===== src/rtl/store_rmw_unit.sv =====
// Store path to a word-only data memory: SW writes directly, SB/SH read the
// word, merge the new lane(s) and write it back. Stalls via req_ready.
module store_rmw_unit #(
  parameter int BIG_ENDIAN  = 0,
  parameter int ACK_TIMEOUT = 255
) (
  input  logic        clk,
  input  logic        rst,
  input  logic        req_valid,
  output logic        req_ready,
  input  logic [31:0] req_addr,
  input  logic [31:0] req_data,
  input  logic [1:0]  req_size,
  output logic        done,
  output logic        err,
  output logic [31:0] mem_addr,
  output logic        mem_rd,
  output logic        mem_wr,
  output logic [31:0] mem_wdata,
  input  logic [31:0] mem_rdata,
  input  logic        mem_ack
);

  typedef enum logic [2:0] {
    IDLE  = 3'd0,
    READ  = 3'd1,
    WRITE = 3'd2,
    DONE  = 3'd3,
    ERR   = 3'd4
  } state_t;

  localparam logic [7:0] TIMEOUT = 8'(ACK_TIMEOUT);

  state_t      state_r;
  state_t      state_s;
  logic [15:0] data_r;
  logic        is_byte_r;
  logic [1:0]  lo_r;
  logic [7:0]  cnt_r;
  logic        accept_s;
  logic        illegal_s;
  logic        timeout_s;
  logic        rd_s;
  logic        wr_s;
  logic        done_s;
  logic        err_s;

  // Replace the addressed byte/half of the old word; lane order depends on endianness.
  function automatic logic [31:0] merge_word(input logic [31:0] old_w,
                                             input logic [15:0] data_w,
                                             input logic        is_byte_w,
                                             input logic [1:0]  lo_w);
    logic [31:0] m;
    logic [1:0]  lane;
    logic        hslot;
    m = old_w;
    if (BIG_ENDIAN != 0) begin
      lane  = 2'd3 - lo_w;
      hslot = ~lo_w[1];
    end else begin
      lane  = lo_w;
      hslot = lo_w[1];
    end
    if (is_byte_w) begin
      case (lane)
        2'd0:    m[7:0]   = data_w[7:0];
        2'd1:    m[15:8]  = data_w[7:0];
        2'd2:    m[23:16] = data_w[7:0];
        2'd3:    m[31:24] = data_w[7:0];
        default: m        = old_w;
      endcase
    end else if (hslot) begin
      m[31:16] = data_w;
    end else begin
      m[15:0] = data_w;
    end
    return m;
  endfunction

  assign req_ready = (state_r == IDLE) & ~rst;
  assign accept_s  = req_valid & req_ready;
  assign timeout_s = (TIMEOUT != 8'd0) && ((cnt_r + 8'd1) == TIMEOUT);

  // Alignment and size legality of the incoming request.
  always_comb begin
    illegal_s = 1'b0;
    case (req_size)
      2'b00:   illegal_s = 1'b0;
      2'b01:   illegal_s = req_addr[0];
      2'b10:   illegal_s = (req_addr[1:0] != 2'b00);
      default: illegal_s = 1'b1;
    endcase
  end

  // State register.
  always_ff @(posedge clk or posedge rst) begin
    if (rst) begin
      state_r <= IDLE;
    end else begin
      state_r <= state_s;
    end
  end

  // Next-state logic; an ack wins over a timeout reached in the same cycle.
  always_comb begin
    state_s = state_r;
    case (state_r)
      IDLE: begin
        if (!accept_s) begin
          state_s = IDLE;
        end else if (illegal_s) begin
          state_s = ERR;
        end else if (req_size == 2'b10) begin
          state_s = WRITE;
        end else begin
          state_s = READ;
        end
      end
      READ: begin
        if (mem_ack) begin
          state_s = WRITE;
        end else if (timeout_s) begin
          state_s = ERR;
        end else begin
          state_s = READ;
        end
      end
      WRITE: begin
        if (mem_ack) begin
          state_s = DONE;
        end else if (timeout_s) begin
          state_s = ERR;
        end else begin
          state_s = WRITE;
        end
      end
      DONE:    state_s = IDLE;
      ERR:     state_s = IDLE;
      default: state_s = IDLE;
    endcase
  end

  // Output decode from the upcoming state so strobes and pulses come out of flops.
  always_comb begin
    rd_s   = 1'b0;
    wr_s   = 1'b0;
    done_s = 1'b0;
    err_s  = 1'b0;
    case (state_s)
      READ:    rd_s   = 1'b1;
      WRITE:   wr_s   = 1'b1;
      DONE:    done_s = 1'b1;
      ERR:     err_s  = 1'b1;
      default: rd_s   = 1'b0;
    endcase
  end

  // Registered control outputs.
  always_ff @(posedge clk or posedge rst) begin
    if (rst) begin
      mem_rd <= 1'b0;
      mem_wr <= 1'b0;
      done   <= 1'b0;
      err    <= 1'b0;
    end else begin
      mem_rd <= rd_s;
      mem_wr <= wr_s;
      done   <= done_s;
      err    <= err_s;
    end
  end

  // Request capture, merge on read ack, and the ack-wait counter.
  always_ff @(posedge clk or posedge rst) begin
    if (rst) begin
      mem_addr  <= 32'h0000_0000;
      mem_wdata <= 32'h0000_0000;
      data_r    <= 16'h0000;
      is_byte_r <= 1'b0;
      lo_r      <= 2'b00;
      cnt_r     <= 8'd0;
    end else begin
      if (accept_s) begin
        mem_addr  <= {req_addr[31:2], 2'b00};
        data_r    <= req_data[15:0];
        is_byte_r <= (req_size == 2'b00);
        lo_r      <= req_addr[1:0];
        if (req_size == 2'b10) begin
          mem_wdata <= req_data;
        end else begin
          mem_wdata <= mem_wdata;
        end
      end else if ((state_r == READ) && mem_ack) begin
        mem_wdata <= merge_word(mem_rdata, data_r, is_byte_r, lo_r);
      end else begin
        mem_wdata <= mem_wdata;
      end
      if (state_s != state_r) begin
        cnt_r <= 8'd0;
      end else if ((state_r == READ) || (state_r == WRITE)) begin
        cnt_r <= cnt_r + 8'd1;
      end else begin
        cnt_r <= 8'd0;
      end
    end
  end

endmodule


===== config.mk =====
export PLATFORM = ihp-sg13g2
export DESIGN_NAME = store_rmw_unit
export DESIGN_NICKNAME = d
export VERILOG_FILES = /design/src/rtl/store_rmw_unit.sv
export SDC_FILE = /design/constraint.sdc
export NUM_CORES = 1
export LEC_CHECK = 0
export BUFFER_PORTS_ARGS = -buffer_cell sg13g2_buf_4
export CAP_MARGIN = 20
export CORE_ASPECT_RATIO = 0.6
export CORE_MARGIN = 20
export CORE_UTILIZATION = 57
export DETAILED_ROUTE_END_ITERATION = 8
export PLACE_DENSITY = 0.85
export SLEW_MARGIN = 20
export SYNTH_ARGS = -nofsm -noshare
export SYNTH_HDL_FRONTEND = slang
export SYNTH_SLANG_ARGS = --single-unit
export TNS_END_PERCENT = 100

===== constraint.sdc =====
create_clock -name clk -period 6.22 [get_ports clk]
set_clock_uncertainty 0.2 [all_clocks]
set_input_delay 0.622 -clock clk [delete_from_list [all_inputs] [get_ports clk]]
set_output_delay 0.622 -clock clk [all_outputs]
set_load 0.05 [all_outputs]

* Word level (Yosys, flattened, before mapping)
Index checks and enable logic that the tools add are counted.
Storage, ports and cells: register bits after elaboration 96, output and inout bits 69, word-level logic and storage cells 62
Cells by class: add/subtract/negate cells 1, equality and inequality tests 14, muxes and demuxes 25, bitwise logic cells 3, reduce and logical (&&, ||, !) cells 8
Operators with widths (count):
- 32-bit 2-to-1 mux | 4
- 8-bit 2-to-1 mux | 6
- 16-bit 2-to-1 mux | 2
- 3-bit 2-to-1 mux | 6
- 3-bit by 2-bit equality test with 1-bit output (second input constant) | 3
- 3-bit one-hot mux with 3 select lines | 1
- 8-bit by 1-bit adder with 8-bit output (second input constant) | 1
- 8-bit equality test (second input constant) | 1
- 2-bit equality test (second input constant) | 3
- 3-bit by 1-bit equality test with 1-bit output (second input constant) | 2
- 2-bit by 1-bit equality test with 1-bit output (second input constant) | 2
- 2-bit zero test | 2
- 1-bit 2-to-1 mux | 4
- 2-bit nonzero test | 2
- 3-bit equality test (second input constant) | 1
- 3-bit zero test | 1
- 3-bit != test | 1
- 1-bit one-hot mux with 3 select lines | 1
- 1-bit bitwise AND | 2
- 2-bit 2-to-1 mux | 1
- 2-bit by 1-bit != test with 1-bit output (second input constant) | 1
- 2-bit AND reduction | 1
- 1-bit logical AND | 1
- 1-bit logical OR | 1
- 1-bit inverter | 1

* Logic depth before layout (Yosys ltp)
Gate-level depths: netlist (run 1).
word-level depth 7, mapped depth 8, depth with buffers taken out 5

* Worst setup path before layout (run 1)
No wires, ideal clock.
path kind input to register, start point in rst, end point reg mem_wdata[28], setup time 0.118 ns, arrival 1.744 ns, setup slack 4.158 ns, stages 8, buffers on the path 3, cell sequence nor4_2 nand2_2 buf_4 and2_1 buf_4 buf_8 a221oi_1 a21o_1
On the way: word-level cells in the longest chain between the ends 5
Ends and longest elaborated chain:
- start, declared | RTL line 8 | input logic rst,
- 1-bit inverter * | RTL line 80 | assign req_ready = (state_r == IDLE) & ~rst;
- 1-bit bitwise AND * | RTL line 80
- 1-bit bitwise AND * | RTL line 81 | assign accept_s = req_valid & req_ready;
- 2-bit by 1-bit != test with 1-bit output (no source line) / 2-bit nonzero test (equally long branches)
- 2-bit AND reduction (no source line)
- end signal, assigned | RTL line 189 | mem_wdata <= req_data;
- end signal, assigned | RTL line 191 | mem_wdata <= mem_wdata;
- end signal, assigned | RTL line 194 | mem_wdata <= merge_word(mem_rdata, data_r, is_byte_r, lo_r);
- end, declared | RTL line 19 | output logic [31:0] mem_wdata,
Mark *: on every way between the ends. The rest lies on a longest branch, timed or not. A chain may end at the register's enable or synchronous reset.

* Worst setup path in the final report (run 1)
start point in rst, end point reg mem_wdata[8]
Same word-level chain as after synthesis.

==> out/metrics.csv, run 1 <==
stage;metric;value;unit
place;Port-buffer cells;168;
drt;DRC violations left;0;
critical_path;Crit. End Element;flop;
clock_tree;Post-CTS Hold Fix Bufs;0;
die;Top-Level Pins;171;
global_routing;number of global-route vias before repair;4631;
power_and_ir_drop;Pwr per Cell Area;255.2;mW/mm2
global_routing;global routing usage on Metal2;24.82;%
synth;Ys Warns;1;
die;die height;137.5;um
sta;Rel. slew slack;87.15;%
drt;Iter 0 DRT Violations;314;
drt;drt via density;6.210;
place;gpl congestion;0.5976;
drt;Detail Route Metal3 WL;10480;um
die;starting density of the core;58.95;%
synth;Seq cells post-synth;95;
layout;fillers;577;
synth;Mapped Area;0.009038;mm2
drt;antenna viol nets, final;0;
die;# Taps;0;
clock_tree;CTS Buffer Depth;2;
layout;Inserted Diodes;0;
power_and_ir_drop;Peak VDD IR;4198;uV
layout;most frequent cells in the layout;168 x buf_4, 95 x dfrbpq_1, 66 x mux2_1, 64 x o21ai_1, 58 x buf_1;
critical_path;Crit Path Class;in2reg;
status;outcome;finished with violations;
sta;Max Fclk;481.4;MHz
place;Cell Area, Placed;0.01146;mm2
clock_tree;PostCTS Resize Cnt;0;
global_routing;GR Overflow Total;0;
worst_hold_path;Min-Delay Path Class;reg2reg;
clock_tree;clock tree sinks;95;
sta;Tcrit/Tclk final;33.40;%
drt;vias post-DR;4428;
sta;fin crit period;2077;ps
layout;Area Overhead vs Synth;35.17;%
synth;part of the Yosys area used for sequential elements;51.50;%
layout;commonest non-fill, non-tap cell in the layout;buf_4;
drt;drt wl/cell;30.99;um
die;core area;0.01533;mm2
synth;Netlist cell types;32;
synth;Synth Area per Inst;17.76;um2
sta;max-fanout violation count;1;
layout;fraction of layout cells with a size suffix above 1;26.51;%
status;failing checks;max-fanout violations;
clock_tree;H-tree level count;4;
drt;WL Metal2;10840;um
critical_path;worst-path fanout max;8;
global_routing;first-pass GRT wire length;33470;um
die;die width;202.6;um
clock_tree;Worst-Skew Late Latency;310;ps
synth;Post-Synthesis Cells;509;
place;pre-CTS setup slack;3854;ps
global_routing;grt Metal3 use;18.02;%
global_routing;Metal4 usage;0.4290;%
power_and_ir_drop;total power draw;0.003117;W
synth;largest family of logic cells by synthesized area;simple AND/OR/NAND/NOR gates;
drt;Metal4 wire length;705;um
global_routing;GRT Overall Usage;10.62;%
place;DP HPWL;18140;um
die;die area;0.02786;mm2
clock_tree;total CTS buffers;17;
clock_tree;Setup Buffers After CTS;0;
clock_tree;CTS root buf;buf_8;
die;FP Rows;25;
sta;unrepaired setup endpoints after global routing;false;
sta;Setup TNS;0;ps
sta;Slew @ Worst Pin;322.1;ps
synth;simple-gate portion of the synthesized area;14.80;%
drt;DR pass1 iterations;4;
layout;design area;0.01222;mm2
power_and_ir_drop;leakage;312.4;nW
global_routing;layer with the highest usage;Metal2;
drt;final WL;22100;um
sta;Final setup viols;0;
synth;XOR/XNOR share of the synthesized area;1.124;%
synth;Compound-Gate Fraction of Synth Area;13.02;%
clock_tree;Worst-path clk slew;30;ps
critical_path;type of origin of the critical path;input port;
global_routing;largest net degree at the start of global routing;17;
global_routing;initial antenna violation count;0;
layout;fin nets;816;
synth;mux contribution to synthesized area;13.25;%
critical_path;Worst EP arrival;2030;ps
clock_tree;CTS tree;built;
sta;fin. max-slew vios;0;
sta;Final Hold Violating Endpoints;0;
flow_run;MaxCap Viol Count;0;
critical_path;WP data required;6180;ps
sta;final setup margin;4143;ps
==> final cells by class <==
cell class / count / area [um2] / area share (%)
clock inverters: 1 / 5.443 / 0.04456
flip-flops and latches: 95 / 4654 / 38.10
inverters: 22 / 119.8 / 0.9802
repair buffers: 226 / 2859 / 23.41
clock buffers: 17 / 749.3 / 6.134
tie cells: 2 / 14.52 / 0.1188
multi-input cells: 350 / 3814 / 31.22
==> worst paths after layout <==
check	startpoint	end	slack, ps	cells after the start
min in group asynchronous	rst	mem_addr[5]	490	2
worst max-delay path	rst	mem_wdata[8]	4140	9
worst min register to register	mem_wdata[17]	mem_wdata[17]	90	2
max in group asynchronous	rst	mem_wdata[22]	4360	6
worst min-delay path	mem_wdata[17]	mem_wdata[17]	90	2
worst max register to register	state_r[0]	mem_wdata[8]	4250	8
==> critical path, stage by stage <==
cell,delay [ps]
buf_4,60
nor4_2,220
and3_1,280
nor2_2,110
buf_1,140
buf_1,150
buf_1,150
buf_1,170
a22oi_1,120
==> synthesized netlist by cell type, drive strengths merged <==
cell type / count / area, um2
and2: 4 / 36.29
nand4: 12 / 130.6
o21ai: 64 / 580.6
or3: 1 / 12.70
and3: 2 / 25.40
xnor2: 3 / 43.55
xor2: 4 / 58.06
buf: 41 / 442.7
nand3b: 2 / 25.40
nor2b: 19 / 172.4
nand2b: 9 / 81.65
a21oi: 34 / 313.9
or4: 1 / 14.52
nor4: 1 / 21.77
nor3: 7 / 63.50
tielo: 1 / 7.258
a22oi: 16 / 173.6
a21o: 4 / 50.80
nand2: 56 / 410.1
nor2: 18 / 134.3
or2: 14 / 127.0
nand3: 9 / 81.65
inv: 22 / 119.8
dfrbpq: 95 / 4654
mux2: 66 / 1198
a221oi: 4 / 58.06
==> per-layer routing <==
layer / part of all wire, % / vias to the layer above
Metal1: - / 2240
Metal2: 49 / 2060
Metal3: 47 / 124
Metal4: 3.2 / 4
Metal5: 0.32 / -
==> flip-flops by register name, summed over array words and instances (netlist names) <==
name,count
lo_r,2
is_byte_r,1
mem_wdata,32
done,1
mem_wr,1
state_r,2
mem_rd,1
data_r,16
mem_addr,30
cnt_r,8
err,1
==> per-stage QoR <==
step	hold slack [ps]	util, %	instances
after floorplan	73.27	-	510
after global placement	79.72	74.76	695
after detailed placement	80.00	74.76	695
after CTS	87.86	79.68	713
after global routing	108.7	79.68	713
final	87.77	79.68	713
==> power breakdown <==
| group | internal (W) | switching, W |
|---|---|---|
| registers | 0.00120 | 0.000137 |
| clock network | 0.000385 | 0.000183 |
| logic | 0.000511 | 0.000705 |
==> kinds of logic (layout without fill, tap and decap cells) <==
family	Yosys count	in the layout
compound gates	122	122
xor+xnor	7	7
buf+inv	63	266
flops	95	95
mux	66	66
other cells	1	2
simple gates	155	155
Power figures use the tool's default switching activity.
==> inputs of run 2 (changes only) <==
--- a/config.mk
+++ b/config.mk
@@ -9,9 +9,9 @@
 export CAP_MARGIN = 20
 export CORE_ASPECT_RATIO = 0.6
 export CORE_MARGIN = 20
-export CORE_UTILIZATION = 57
+export CORE_UTILIZATION = 52
 export DETAILED_ROUTE_END_ITERATION = 8
-export PLACE_DENSITY = 0.85
+export PLACE_DENSITY = 0.79
 export SLEW_MARGIN = 20
 export SYNTH_ARGS = -nofsm -noshare
 export SYNTH_HDL_FRONTEND = slang
==> constraint.sdc (replaced) <==
create_clock -name clk -period 2.2 [get_ports clk]
set_clock_uncertainty 0.2 [all_clocks]
set_input_delay 0.22 -clock clk [delete_from_list [all_inputs] [get_ports clk]]
set_output_delay 0.22 -clock clk [all_outputs]
set_load 0.05 [all_outputs]
==> run 2 against run 1 <==
  * The flow still finishes with violations (max-fanout violations)
  * Critical path depth fell by 2
  * Cell area rose by 9.0%
  * Clock power rose to 2.8 times the previous value
==> out/metrics.csv, run 2 (same netlist as run 1, synthesis figures left out) <==
stage;metric;value;unit;change
sta;Final setup viols;0;;unchanged
clock_tree;Worst-path clk slew;30;ps;about the same
layout;Util after Layout;79.77;%;was 79.68%
layout;Largest register FFs;32;;unchanged
critical_path;Crit-path slowest cell;nor4_2;;was and3_1
critical_path;worst-path fanout max;8;;unchanged
critical_path;Worst EP arrival;1760;ps;was 2030 ps
place;gpl congestion;0.5813;;was 0.5976
sta;Final Hold Violating Endpoints;0;;unchanged
sta;Slew @ Worst Pin;369.4;ps;was 322.1 ps
global_routing;first-pass GRT wire length;35760;um;was 33470 um
die;die width;210.2;um;was 202.6 um
drt;Iter 0 DRT Violations;320;;was 314
clock_tree;Setup Buffers After CTS;0;;unchanged
die;starting density of the core;54.12;%;was 58.95%
power_and_ir_drop;Pwr per Cell Area;669.9;mW/mm2;was 255.2 mW/mm2
clock_tree;CTS tree;built;;unchanged
clock_tree;CTS Buffer Depth;2;;unchanged
die;core area;0.01670;mm2;was 0.01533 mm2
drt;antenna viol nets, final;0;;unchanged
sta;unrepaired setup endpoints after global routing;false;;unchanged
place;Cells after DPL;697;;was 695
critical_path;Crit. End Element;flop;;unchanged
die;die height;142.1;um;was 137.5 um
power_and_ir_drop;Peak VDD IR;7368;uV;was 4198 uV
clock_tree;total CTS buffers;17;;unchanged
layout;commonest non-fill, non-tap cell in the layout;buf_4;;unchanged
global_routing;initial antenna violation count;0;;unchanged
place;Port-buffer cells;168;;unchanged
sta;fin crit period;1796;ps;
sta;fin. max-slew vios;0;;unchanged
critical_path;crit path cell chain;nor4_2, and3_1, nor2_2, buf_2, buf_1, nor2_1, a22oi_1;;was buf_4, nor4_2, and3_1, nor2_2, buf_1, buf_1, buf_1, buf_1, a22oi_1
critical_path;type of origin of the critical path;flop;;was input port
die;FP Rows;26;;was 25
sta;Tcrit/Tclk final;81.64;%;
status;outcome;finished with violations;;unchanged
layout;most frequent cells in the layout;168 x buf_4, 95 x dfrbpq_1, 66 x mux2_1, 66 x dlygate4sd3_1, 64 x o21ai_1;;was 168 x buf_4, 95 x dfrbpq_1, 66 x mux2_1, 64 x o21ai_1, 58 x buf_1
drt;DR pass1 iterations;4;;unchanged
sta;Rel. slew slack;85.27;%;was 87.15%
sta;Max Fclk;556.7;MHz;
drt;drt via density;6.102;;was 6.210
critical_path;WP data required;2160;ps;was 6180 ps
layout;fin nets;884;;was 816
global_routing;GR Overflow Total;0;;unchanged
power_and_ir_drop;leakage;356.1;nW;was 312.4 nW
drt;DRC violations left;0;;unchanged
flow_run;MaxCap Viol Count;0;;unchanged
place;DP HPWL;18220;um;was 18140 um
die;Top-Level Pins;171;;unchanged
worst_hold_path;Min-Delay Path Class;in2async;;was reg2reg
die;# Taps;0;;unchanged
clock_tree;CTS root buf;buf_8;;unchanged
clock_tree;H-tree level count;4;;unchanged
critical_path;Crit Path Class;reg2reg;;was in2reg
sta;Setup TNS;0;ps;unchanged
global_routing;GRT Overall Usage;10.67;%;was 10.62%
critical_path;CP peak stage delay;330;ps;was 280 ps
sta;worst hold slack;21.72;ps;was 87.77 ps
layout;non-filler cells, final;781;;was 713
global_routing;largest net degree at the start of global routing;17;;unchanged
layout;Area Overhead vs Synth;47.40;%;was 35.17%
layout;fraction of layout cells with a size suffix above 1;25.10;%;was 26.51%
layout;biggest regs;mem_wdata (32), mem_addr (30), data_r (16);;unchanged
critical_path;CP delay by family, top;simple AND/OR/NAND/NOR gates;;was buffers and inverters
power_and_ir_drop;total power draw;0.008924;W;was 0.003117 W
global_routing;number of global-route vias before repair;4899;;was 4631
drt;final WL;23760;um;was 22100 um
die;die area;0.02987;mm2;was 0.02786 mm2
layout;Top reg by flops;mem_wdata;;unchanged
critical_path;worst path bufs/invs;2;;was 5
clock_tree;clock tree sinks;95;;unchanged
sta;max-fanout violation count;1;;unchanged
drt;drt wl/cell;30.42;um;was 30.99 um
layout;Inserted Diodes;0;;unchanged
drt;vias post-DR;4766;;was 4428
status;failing checks;max-fanout violations;;unchanged
clock_tree;Worst-Skew Late Latency;300;ps;was 310 ps
==> run 2: cell count changes in the layout (fill, tap and decap cells not counted) <==
cell / change
buf_1: -4
dlygate4sd3_1: +66
inv_1: -1
inv_2: +1
buf_2: +6
==> run 2: final timing paths <==
path / from / endpoint / slack (ps) / cells past startpoint
min in group clk: req_data[26] / mem_wdata[26] / 20 / 4
min reg2reg: mem_wdata[22] / mem_wdata[22] / 90 / 2
max reg2reg: state_r[0] / mem_wdata[11] / 400 / 7
max in group asynchronous: rst / data_r[11] / 1170 / 4
max: state_r[0] / mem_wdata[11] / 400 / 7
min: rst / mem_rd / 20 / 2
==> run 2: layer usage <==
metal | part of all wire (%) | wire (um) | GRT usage (%)
Metal4 | 4.7 | 1115 | 0.7533
Metal5 | 0 | 0 | 0
Metal3 | 46 | 11020 | 17.52
Metal2 | 49 | 11630 | 25.58
==> run 2: report_power, final <==
part	internal, W	total [W]	switching, W
clock network	0.00109	0.00159	0.000504
logic	0.00151	0.00353	0.00202
registers	0.00338	0.00380	0.000418
==> run 2: cell type report <==
type                            instances  area (um2)
Multi-Input combinational cell        350        3814
Tie cell                                2       14.52
Clock buffer                           17       749.3
Timing Repair Buffer                  294        3963
Sequential cell                        95        4654
Inverter                               22       121.6
Clock inverter                          1       5.443
Fill cell                             596        3378
==> run 2: what timing repair did <==
action,4_1_cts,5_1_grt
setup endpoints to repair,0,0
gates resized for setup,0,0
endpoints found under the hold margin,74,0
hold buffers,66,0
==> run 2: per-stage QoR <==
| stage | area [um2] | setup WS (ps) |
|---|---|---|
| 6_report | 13320 | 403.8 |
| 5_1_grt | 13320 | 271.2 |
| 4_1_cts | 13320 | 414.2 |
| 3_5_place_dp | 11490 | 407.2 |
| 3_3_place_gp | 11490 | 485.3 |
| 2_1_floorplan | 9047 | 368.8 |
